--- src/rtl/bcd_ripple_counter_pkg.sv ---
// Shared constants and digit type for the single-decade BCD counter.
package bcd_ripple_counter_pkg;

  typedef logic [3:0] bcd_digit_t;

  localparam bcd_digit_t BCD_MAX  = 4'd9;
  localparam bcd_digit_t BCD_ZERO = 4'd0;

  // Anything above nine cannot occur in normal counting and must be flushed.
  function automatic logic bcd_is_illegal(input bcd_digit_t d);
    return (d > BCD_MAX);
  endfunction

endpackage

--- src/rtl/bcd_tff_stage.sv ---
// One counter bit: a flip-flop that toggles when enabled, with synchronous reset and clear.
module bcd_tff_stage (
  input  logic clk_i,
  input  logic rst_i,
  input  logic tgl_i,
  input  logic clr_i,
  output logic q_o
);

  logic q_q;
  logic q_d;

  // Reset outranks clear, and clear outranks toggle.
  always_comb begin
    q_d = q_q;
    if (rst_i) begin
      q_d = 1'b0;
    end else if (clr_i) begin
      q_d = 1'b0;
    end else if (tgl_i) begin
      q_d = ~q_q;
    end else begin
      q_d = q_q;
    end
  end

  always_ff @(posedge clk_i) begin
    q_q <= q_d;
  end

  assign q_o = q_q;

endmodule

--- src/rtl/bcd_ripple_counter.sv ---
// Single-decade BCD counter built from four toggle stages on a common clock.
module bcd_ripple_counter
  import bcd_ripple_counter_pkg::*;
(
  input  logic       clk,
  input  logic       rst,
  output logic [3:0] count
);

  bcd_digit_t cur_s;
  logic [3:0] tgl_s;
  logic       clr_s;

  // Toggle enables ripple up through the lower bits; nine or an illegal code loads zero.
  always_comb begin
    tgl_s[0] = 1'b1;
    tgl_s[1] = cur_s[0];
    tgl_s[2] = &cur_s[1:0];
    tgl_s[3] = &cur_s[2:0];
    clr_s    = (cur_s == BCD_MAX) || bcd_is_illegal(cur_s);
  end

  bcd_tff_stage u_bit0 (.clk_i(clk), .rst_i(rst), .tgl_i(tgl_s[0]), .clr_i(clr_s), .q_o(cur_s[0]));
  bcd_tff_stage u_bit1 (.clk_i(clk), .rst_i(rst), .tgl_i(tgl_s[1]), .clr_i(clr_s), .q_o(cur_s[1]));
  bcd_tff_stage u_bit2 (.clk_i(clk), .rst_i(rst), .tgl_i(tgl_s[2]), .clr_i(clr_s), .q_o(cur_s[2]));
  bcd_tff_stage u_bit3 (.clk_i(clk), .rst_i(rst), .tgl_i(tgl_s[3]), .clr_i(clr_s), .q_o(cur_s[3]));

  assign count = cur_s;

endmodule

--- config.mk ---
export PLATFORM = ihp-sg13g2
export DESIGN_NAME = bcd_ripple_counter
export DESIGN_NICKNAME = d
export VERILOG_FILES = /design/src/rtl/bcd_ripple_counter_pkg.sv /design/src/rtl/bcd_tff_stage.sv /design/src/rtl/bcd_ripple_counter.sv
export SDC_FILE = /design/constraint.sdc
export NUM_CORES = 1
export LEC_CHECK = 0
export ABC_AREA = 1
export BUFFER_PORTS_ARGS = -buffer_cell sg13g2_buf_4
export CAP_MARGIN = 20
export CORE_AREA = 22 22 85 88
export CTS_CLUSTER_SIZE = 8
export DETAILED_ROUTE_END_ITERATION = 16
export DIE_AREA = 0 0 107 110
export PLACE_DENSITY = 0.3
export SLEW_MARGIN = 20
export SYNTH_ARGS = -nofsm -noshare
export SYNTH_HDL_FRONTEND = slang
export SYNTH_SLANG_ARGS = --single-unit
--- constraint.sdc ---
create_clock -name clk -period 1.65 [get_ports clk]
set_input_delay 0.33 -clock clk [delete_from_list [all_inputs] [get_ports clk]]
set_output_delay 0.33 -clock clk [all_outputs]
set_load 0.03 [all_outputs]
# After elaboration in Yosys (flattened, before gate mapping)
# Index checks and enable logic that the tools add are counted.
[word_totals]
in_bits = 2
output_inout_bits = 4
ff_bits = 4
word_cells = 14
[classes]
n_reduce_logical = 4
eq_ne = 1
bitwise = 4
n_lt_le_gt_ge = 1
[ops]
columns = ["op", "n"]
rows = [
  ["$eq 4x4->1 const B", 1],
  ["$gt 4x4->1 const B", 1],
  ["$not 1->1", 4],
  ["$reduce_and 3->1", 1],
  ["$reduce_and 2->1", 1],
  ["$reduce_or 2->1", 1],
  ["$logic_or 1x1->1", 1],
]

# Logic depth before layout (Yosys ltp)
# Gate-level depths: netlist of run 1.
[logic_depth]
depth_word = 3
mapped_depth = 5
mapped_depth_nobuf = 5

# Hierarchy
# A second synthesis of run 1 with hierarchy kept.
[unflattened]
cells_unflattened = 45
area_unflattened_um2 = 522.5
[by_module_without_submodules]
columns = ["module", "seq_area_each_um2", "cells_each", "n_inst", "area_each_um2"]
rows = [
  ["bcd_tff_stage", 49.0, 9, 4, 110.7],
  ["bcd_ripple_counter", 0.0, 9, 1, 79.8],
]

# Worst setup path before layout of run 1
# No wires, ideal clock.
[synth_timing]
kind = "reg2out"
start = "reg u_bit0.q_q, in the netlist u_bit0.q_o"
end = "out count[0]"
required_ns = 1.320
path_stages_with_launch = 2
arrival_time_ns = 0.369
setup_slack_ns = 0.951
n_path_buf = 1
cell_sequence = "dfrbpq_1 buf_1"
[synth_lines]
columns = ["item", "line", "source"]
rows = [
  ["from (decl)", "bcd_tff_stage.sv:10", "logic q_q;"],
  ["from (signal assigned)", "bcd_tff_stage.sv:28", "q_q <= q_d;"],
  ["to (decl)", "bcd_ripple_counter.sv:7", "output logic [3:0] count"],
]
# No word-level cell between the ends.

# Final worst setup path of run 1
[layout_timing]
start = "reg u_bit0.q_q, in the netlist u_bit0.q_o"
end = "out count[0]"
# No word-level cell between the ends.

==> metrics.txt, run 1 <==
dpl cells 31; initial antenna violation count 0; Gate Count Post-Synth 27; critical path endpoint category output port; average routed wire per standard cell between 15 and 20 um; area growth from synthesis to layout 23.9%; n_taps 0; top cell type's share of synthesized area 0.507; CP cell instances buf_4; WHS roughly 0.33 ns; die width ~110 um; post-CTS resize count 0; number of max-cap violations 0; RSZ-0062 raised after global routing false; H-tree levels 1; via count 149; Area contributors post-synth dfrbpq_1 51%, nand2_2 8.5%, buf_1 7.5%; first-iteration detailed-routing DRC count 24; 1st-pass router iterations 3; Slew HR 0.951; CTS tree built; data required time of the worst path about 1.3 ns; DRC Markers 0; Leakage Power ~0.22 uW; Post-CTS Setup Bufs 0; setup_tns 0 ns; ANT cells 0; outcome finished clean; PortBufs 5; Num Clock Sinks 4; Tot GR Track Use 0.0111; Setup Skew 0.000519 ns; Tmin final roughly 0.85 ns; DRT antenna net count 0; WP buf/inv 1; syn_area_per_cell roughly 14 sq um; die area ~12000 sq um; nets@finish 38; Seq/Total Area, Yosys 0.507; GRT overflow 0; max-fanout violation count 0; Hold/Removal Path Class flip-flop to flip-flop; DP Wirelength 544 um; die height 110 um; Final Hold Viols 0; Final Max Slew Viols 0; Worst Max-Slew Pin Slew approximately 0.12 ns; Root Buffer buf_2; Reg-to-Reg Start u_bit0.q_o; RePlAce Congestion around 0.45; Worst path slowest cell dfrbpq_1; CP Class flip-flop to output port; Synth cell types 11; synthesized area ~390 sq um; Clock transition at path regs around 0.030 ns; area leader, netlist dfrbpq_1; first-pass GRT wire length around 1.1 mm; CP arrival 0.52 ns; share of post-route cells with drive strength above 1 0.382; Max clock buf depth 2; row cnt 17; reg2reg path depth 4; Worst-Skew Late Latency around 0.13 ns; WL final 625 um; final setup violation count 0; hold wc startpoint u_bit0.q_o; PD cells between 400 and 500 nW/um^2; commonest non-fill, non-tap cell in the layout buf_4; YS warnings 1; max frequency ~1200 MHz; max incr delay on CP roughly 0.24 ns; commonest non-fill, non-tap cells in the layout 5 x buf_4, 4 x nand2_1, 4 x dfrbpq_1, 4 x tiehi; Synth Register Bits 4; hold path cells 1; critical path's top delay family flip-flops; TritonCTS buffer count 3; hold buffers post-CTS 0; vias in the first global route 168; CP max FO 6; Starting Density 0.0956; first element of the critical path u_bit0.q_o; crit path launch type flip-flop; VDD IR max 0.523 mV; core area approximately 4000 sq um; largest net degree at the start of global routing 7; number of fillers in the final layout between 300 and 400; Post-Layout Cell Count 34; fin crit share 0.518; Crit path depth 1; via density per instance roughly 4.4; # IOs 6
[per-layer routing]
metal	GRT usage	routed length [um]
Metal5	0	0
Metal4	0	0
Metal3	0.0131	207
Metal2	0.0335	417
[cell type report]
| class | count | area, sq um | area share |
|---|---|---|---|
| Clock buffer | 3 | 27.2 | 0.0568 |
| Sequential cell | 4 | 196 | 0.409 |
| Timing Repair Buffer | 5 | 72.6 | 0.152 |
| Tie cell | 4 | 29.0 | 0.0606 |
| Multi-Input combinational cell | 16 | 143 | 0.299 |
| Inverter | 2 | 10.9 | 0.0227 |
[through the flow]
step	instance area (sq um)	setup slack [ns]	power, uW	util
4_1_cts	479	0.785	224	0.119
6_report	479	0.796	221	0.119
5_1_grt	479	0.745	235	0.119
3_5_place_dp	452	0.941	165	0.112
2_1_floorplan	408	0.951	157	-
3_3_place_gp	452	0.937	166	0.112
[cells by family (layout without fill, tap and decap cells)]
| kind of cell | count (synthesis) | in the layout | synth area share |
|---|---|---|---|
| DFF | 4 | 4 | 0.507 |
| buffers and inverters | 6 | 10 | 0.103 |
| other | 1 | 4 | 0.0188 |
| and+or+nand+nor | 16 | 16 | 0.371 |
[power breakdown]
| part | internal [uW] | switching (uW) |
|---|---|---|
| sequential | 137 | 4.34 |
| clock | 35.4 | 22.9 |
| combinational | 9.64 | 12.0 |
| total | 182 | 39.2 |
[final timing paths]
path,end,slack (ns)
max,count[0],0.80
min,u_bit0.q_o,0.33
max reg2reg,u_bit3.q_o,0.99
min reg2reg,u_bit0.q_o,0.33
[cells in the mapped netlist (all sizes together)]
library cell and n:
nand3 1, tiehi 1, nand2b 2, inv 2
nand4 1, buf 4, dfrbpq 4, nand2 7
nor2 5
[sequential cells by signal (all words and copies together) (netlist names)]
| name | cells |
|---|---|
| u_bit0.q_o | 1 |
| u_bit1.q_o | 1 |
| u_bit2.q_o | 1 |
| u_bit3.q_o | 1 |
Power figures use the tool's default switching activity.
==> run 2, diff against run 1 <==
--- a/config.mk
+++ b/config.mk
@@ -5,7 +5,7 @@
 export SDC_FILE = /design/constraint.sdc
 export NUM_CORES = 1
 export LEC_CHECK = 0
-export ABC_AREA = 1
+export ABC_AREA = 0
 export BUFFER_PORTS_ARGS = -buffer_cell sg13g2_buf_4
 export CAP_MARGIN = 20
 export CORE_AREA = 22 22 85 88
==> constraint.sdc (replaced) <==
create_clock -name clk -period 0.8 [get_ports clk]
set_input_delay 0.16 -clock clk [delete_from_list [all_inputs] [get_ports clk]]
set_output_delay 0.16 -clock clk [all_outputs]
set_load 0.03 [all_outputs]
==> metrics.txt, run 2 <==
data required time of the worst path 0.64 ns (-0.68 ns); Gate Count Post-Synth 21 (-22%); average routed wire per standard cell 23.0 um (+25%); Max clock buf depth 2 (unchanged); die area 11800 sq um (unchanged); crit path launch type flip-flop; max frequency approximately 1400 MHz; first-iteration detailed-routing DRC count 8 (-67%); CP Class flip-flop to output port; area leader, netlist dfrbpq_1; Synth Register Bits 4 (unchanged); WL Metal2 331 um (-21%); WP buf/inv 1 (unchanged); # IOs 6 (unchanged); initial antenna violation count 0 (unchanged); Tot GR Track Use 0.00943 (-0.00162); top cell type's share of synthesized area 0.540 (+0.0330); DRC Markers 0 (unchanged); number of fillers in the final layout 318 (+0.63%); TritonCTS buffer count 3 (unchanged); CTS tree built; routed length on Metal3 312 um (+51%); Worst path slowest cell dfrbpq_1; reg2reg path depth 3 (-1); Crit path depth 1 (unchanged); Seq/Total Area, Yosys 0.540 (+0.0330); fin crit share 0.872; Num Clock Sinks 4 (unchanged); RSZ-0062 raised after global routing false; nets@finish 32 (-16%); 1st-pass router iterations 2 (-1); PortBufs 5 (unchanged); Area contributors post-synth dfrbpq_1 54%, buf_1 8.0%, nor3_1 5.0%; Slew HR 0.947 (-0.00364); Final Max Slew Viols 0 (unchanged); largest net degree at the start of global routing 7 (unchanged); Hold/Removal Path Class primary input to flip-flop; area growth from synthesis to layout 25.5%; Worst Max-Slew Pin Slew 0.132 ns (+0.00913 ns); via count 131 (-12%); core area 4040 sq um (unchanged); Clock transition at path regs 0.03 ns (about the same); max incr delay on CP 0.25 ns (about the same); row cnt 17 (unchanged); post-CTS resize count 0 (unchanged); CP max FO 6 (unchanged); Starting Density 0.0898 (-0.00584); synthesized area 363 sq um (-6.1%); commonest non-fill, non-tap cell in the layout buf_4; final setup violation count 0 (unchanged); Setup Skew 0.000767 ns (+0.000249 ns); utilization after layout 0.113 (-0.00584); H-tree levels 1 (unchanged); hold buffers post-CTS 0 (unchanged); DP Wirelength 507 um (-6.7%); WL final 643 um (+2.9%); first-pass GRT wire length 936 um (-14%); die height 110 um (unchanged); Synth cell types 14 (+3); setup_tns 0 ns (unchanged); n_taps 0 (unchanged); commonest non-fill, non-tap cells in the layout 5 x buf_4, 4 x dfrbpq_1, 4 x tiehi, 3 x buf_2, 2 x nor3_1; Metal4 WL 0 um (unchanged); Final Hold Viols 0 (unchanged); top cells by count, synth 4 x buf_1, 4 x dfrbpq_1, 2 x nor3_1; YS warnings 1 (unchanged); PD cells 1030 nW/um^2 (+120%); via density per instance 4.68 (+6.8%); critical path's top delay family flip-flops; Worst-Skew Late Latency 0.14 ns (about the same); share of post-route cells with drive strength above 1 0.393 (+0.0105); syn_area_per_cell 17.3 sq um (+21%); Leakage Power 0.223 uW (+0.63%); Post-CTS Setup Bufs 0 (unchanged); GRT overflow 0 (unchanged); CP arrival 0.54 ns (+0.02 ns); critical path endpoint category output port; hold path cells 2 (+1); RePlAce Congestion 0.464 (+2.3%); max-fanout violation count 0 (unchanged); CP cell instances buf_4; DRT antenna net count 0 (unchanged); Synth Flop Type dfrbpq_1; outcome finished clean; ANT cells 0 (unchanged); die width 107 um (unchanged); VDD IR max 1.98 mV (+280%); Tmin final about 0.70 ns; vias in the first global route 131 (-22%); Root Buffer buf_2; number of max-cap violations 0 (unchanged)
## run 2: path summary, 6_finish.rpt
check / start / to / slack (ns)
max reg2reg: u_bit0.q_o / u_bit2.q_o / 0.18
min: rst / u_bit3.q_o / 0.16
min reg2reg: u_bit3.q_o / u_bit2.q_o / 0.33
max: u_bit0.q_o / count[0] / 0.10
## run 2: logic make-up (layout without fill, tap and decap cells)
logic type | after synthesis | in the layout | share of synthesized area
buf+inv | 5 | 9 | 0.0950
flops | 4 | 4 | 0.540
other cells | 1 | 4 | 0.0200
compound gates | 1 | 1 | 0.0250
xor+xnor | 2 | 2 | 0.0800
simple gates | 8 | 8 | 0.240
## run 2: final cells by class
class                   count  area (sq um)  share of cell area
inverters                   1          5.44              0.0120
repair buffers              5          72.6               0.159
flip-flops and latches      4           196               0.430
multi-input cells          11           125               0.275
clock buffers               3          27.2              0.0598
tie cells                   4          29.0              0.0637
## run 2: layer usage
layer,share of wire,track usage
Metal4,0,0
Metal3,0.49,0.0146
Metal2,0.51,0.0241
Metal5,0,0
## run 2: power breakdown
group,internal [uW],switching (uW)
registers,285,12.4
clock network,73.1,51.3
logic,23.4,24.0
## run 2: stage by stage
step                instances  area (sq um)  hold WS, ns  power (uW)  worst slack (ns)
floorplan                  24           385        0.213         330             0.237
global placement           25           428        0.313         350             0.181
detailed placement         25           428        0.308         350             0.180
CTS                        28           455        0.160         479            0.0825
global route               28           455        0.160         493            0.0681
finish                     28           455        0.163         470             0.102
==> run 3, diff against run 2 <==
--- a/config.mk
+++ b/config.mk
@@ -9,6 +9,7 @@
 export BUFFER_PORTS_ARGS = -buffer_cell sg13g2_buf_4
 export CAP_MARGIN = 20
 export CORE_AREA = 22 22 85 88
+export CTS_BUF_LIST = sg13g2_buf_4 sg13g2_buf_8
 export CTS_CLUSTER_SIZE = 8
 export DETAILED_ROUTE_END_ITERATION = 16
 export DIE_AREA = 0 0 107 110
==> metrics.txt, run 3 (synthesis results as in run 2) <==
DP Wirelength 507 um (unchanged); Starting Density 0.0898 (unchanged); nets@finish 32 (unchanged); fin crit share 0.892 (+0.0204); Reg-to-Reg Start u_bit0.q_o; via density per instance 4.64 (-0.76%); hold path cells 2 (unchanged); Global Route Metal2 Usage 0.0241 (unchanged); first-iteration detailed-routing DRC count 10 (+2); GRT overflow 0 (unchanged); share of post-route cells with drive strength above 1 0.393 (unchanged); hold buffers post-CTS 0 (unchanged); initial antenna violation count 0 (unchanged); r2r endpoint u_bit2.q_o; Top Usage Layer GRT Metal2; vias in the first global route 131 (unchanged); area growth from synthesis to layout 30.0%; max incr delay on CP 0.25 ns (about the same); outcome finished clean; RSZ-0062 raised after global routing false; Final Hold Viols 0 (unchanged); Worst-Skew Late Latency 0.15 ns (about the same); Final Worst Setup Slack 0.0860 ns (-0.0164 ns); PortBufs 5 (unchanged); commonest non-fill, non-tap cells in the layout 8 x buf_4, 4 x dfrbpq_1, 4 x tiehi, 2 x nor3_1; via count 130 (-0.76%); Clock transition at path regs 0.03 ns (about the same); Final Instance Area 472 sq um (+3.6%); Worst Max-Slew Pin Slew 0.132 ns (-0.00000334 ns); CP Class flip-flop to output port; TritonCTS buffer count 3 (unchanged); Metal3 Usage GRT 0.0146 (unchanged); Hold/Removal Path Class primary input to flip-flop; flop-to-flop setup slack 0.18 ns (about the same); Leakage Power 0.222 uW (-0.15%); Tot GR Track Use 0.00943 (unchanged); setup_tns 0 ns (unchanged); ANT cells 0 (unchanged); critical path's top delay family flip-flops; utilization after layout 0.117 (+0.00404); Root Buffer buf_4; largest net degree at the start of global routing 7 (unchanged); max frequency 1400 MHz (-2.3%); number of fillers in the final layout 316 (-0.63%); die area 11800 sq um (unchanged); 1st-pass router iterations 2 (unchanged); commonest non-fill, non-tap cell in the layout buf_4; routed length on Metal3 307 um (-1.6%); DRT antenna net count 0 (unchanged); CP cell instances buf_4; WL final 640 um (-0.47%); average routed wire per standard cell 22.9 um (-0.47%); n_taps 0 (unchanged); PD cells 1140 nW/um^2 (+10%); data required time of the worst path 0.64 ns (about the same); number of max-cap violations 0 (unchanged); CP max FO 6 (unchanged); VDD IR max 7.16 mV (+260%); WP buf/inv 1 (unchanged); Slew HR 0.947 (about the same); Worst path slowest cell dfrbpq_1; Setup Skew 0.000458 ns (-0.000309 ns); hold worst-path end u_bit3.q_o; CP arrival 0.55 ns (about the same); WL Metal2 332 um (+0.30%); row cnt 17 (unchanged); die width 107 um (unchanged); Metal4 WL 0 um (unchanged); H-tree levels 1 (unchanged); Placement Cell Area 428 sq um (unchanged); Num Clock Sinks 4 (unchanged); first-pass GRT wire length 936 um (unchanged); WHS 0.146 ns (-0.0178 ns); # IOs 6 (unchanged); final setup violation count 0 (unchanged); dpl ws 0.180 ns (unchanged); DRC Markers 0 (unchanged); post-CTS resize count 0 (unchanged); max-fanout violation count 0 (unchanged); core area 4040 sq um (unchanged); reg2reg path depth 3 (unchanged); Post-CTS Setup Bufs 0 (unchanged); Tmin final 0.714 ns (+0.0164 ns); die height 110 um (unchanged); RePlAce Congestion 0.464 (unchanged); critical path endpoint category output port; Max clock buf depth 2 (unchanged); hold wc startpoint rst; crit path launch type flip-flop; CTS tree built; Final Max Slew Viols 0 (unchanged); grt Metal4 use 0 (unchanged)
[run 3: cell types whose count changed in the layout (fill, tap and decap cells not counted)]
cell and change:
buf_4 +3, buf_2 -3
[run 3: cell type report]
type                       instances  area, sq um  share of cell area
sequential                         4          196               0.415
tie                                4         29.0              0.0615
timing repair buffer               5         72.6               0.154
inverter                           1         5.44              0.0115
multi-input combinational         11          125               0.265
clock buffer                       3         43.5              0.0923
[run 3: through the flow]
stage                     instances  power, uW
after floorplan                  24        330
after global placement           25        350
after detailed placement         25        350
after CTS                        28        546
after global routing             28        562
final                            28        537
[run 3: worst max-delay path by stage]
| stage | startpoint | end | slack, ns | depth (start not counted) |
|---|---|---|---|---|
| after global placement | u_bit0.q_o | u_bit2.q_o | 0.18 | 3 |
| after detailed placement | u_bit0.q_o | u_bit2.q_o | 0.18 | 3 |
| after CTS | u_bit0.q_o | count[0] | 0.07 | 1 |
| final | u_bit0.q_o | count[0] | 0.09 | 1 |
| after global routing | u_bit1.q_o | count[1] | 0.06 | 1 |
| after floorplan | u_bit0.q_o | u_bit2.q_o | 0.24 | 3 |
[run 3: metal layers]
metal,share of wire,vias up
Metal5,0,-
Metal4,0,0
Metal3,0.48,0
Metal2,0.52,50
Metal1,-,80
[run 3: power breakdown]
group	switching (uW)	internal (uW)	total [uW]
clock network	55.3	136	192
logic	24.1	23.4	47.5
registers	12.4	286	298
total	91.8	445	537
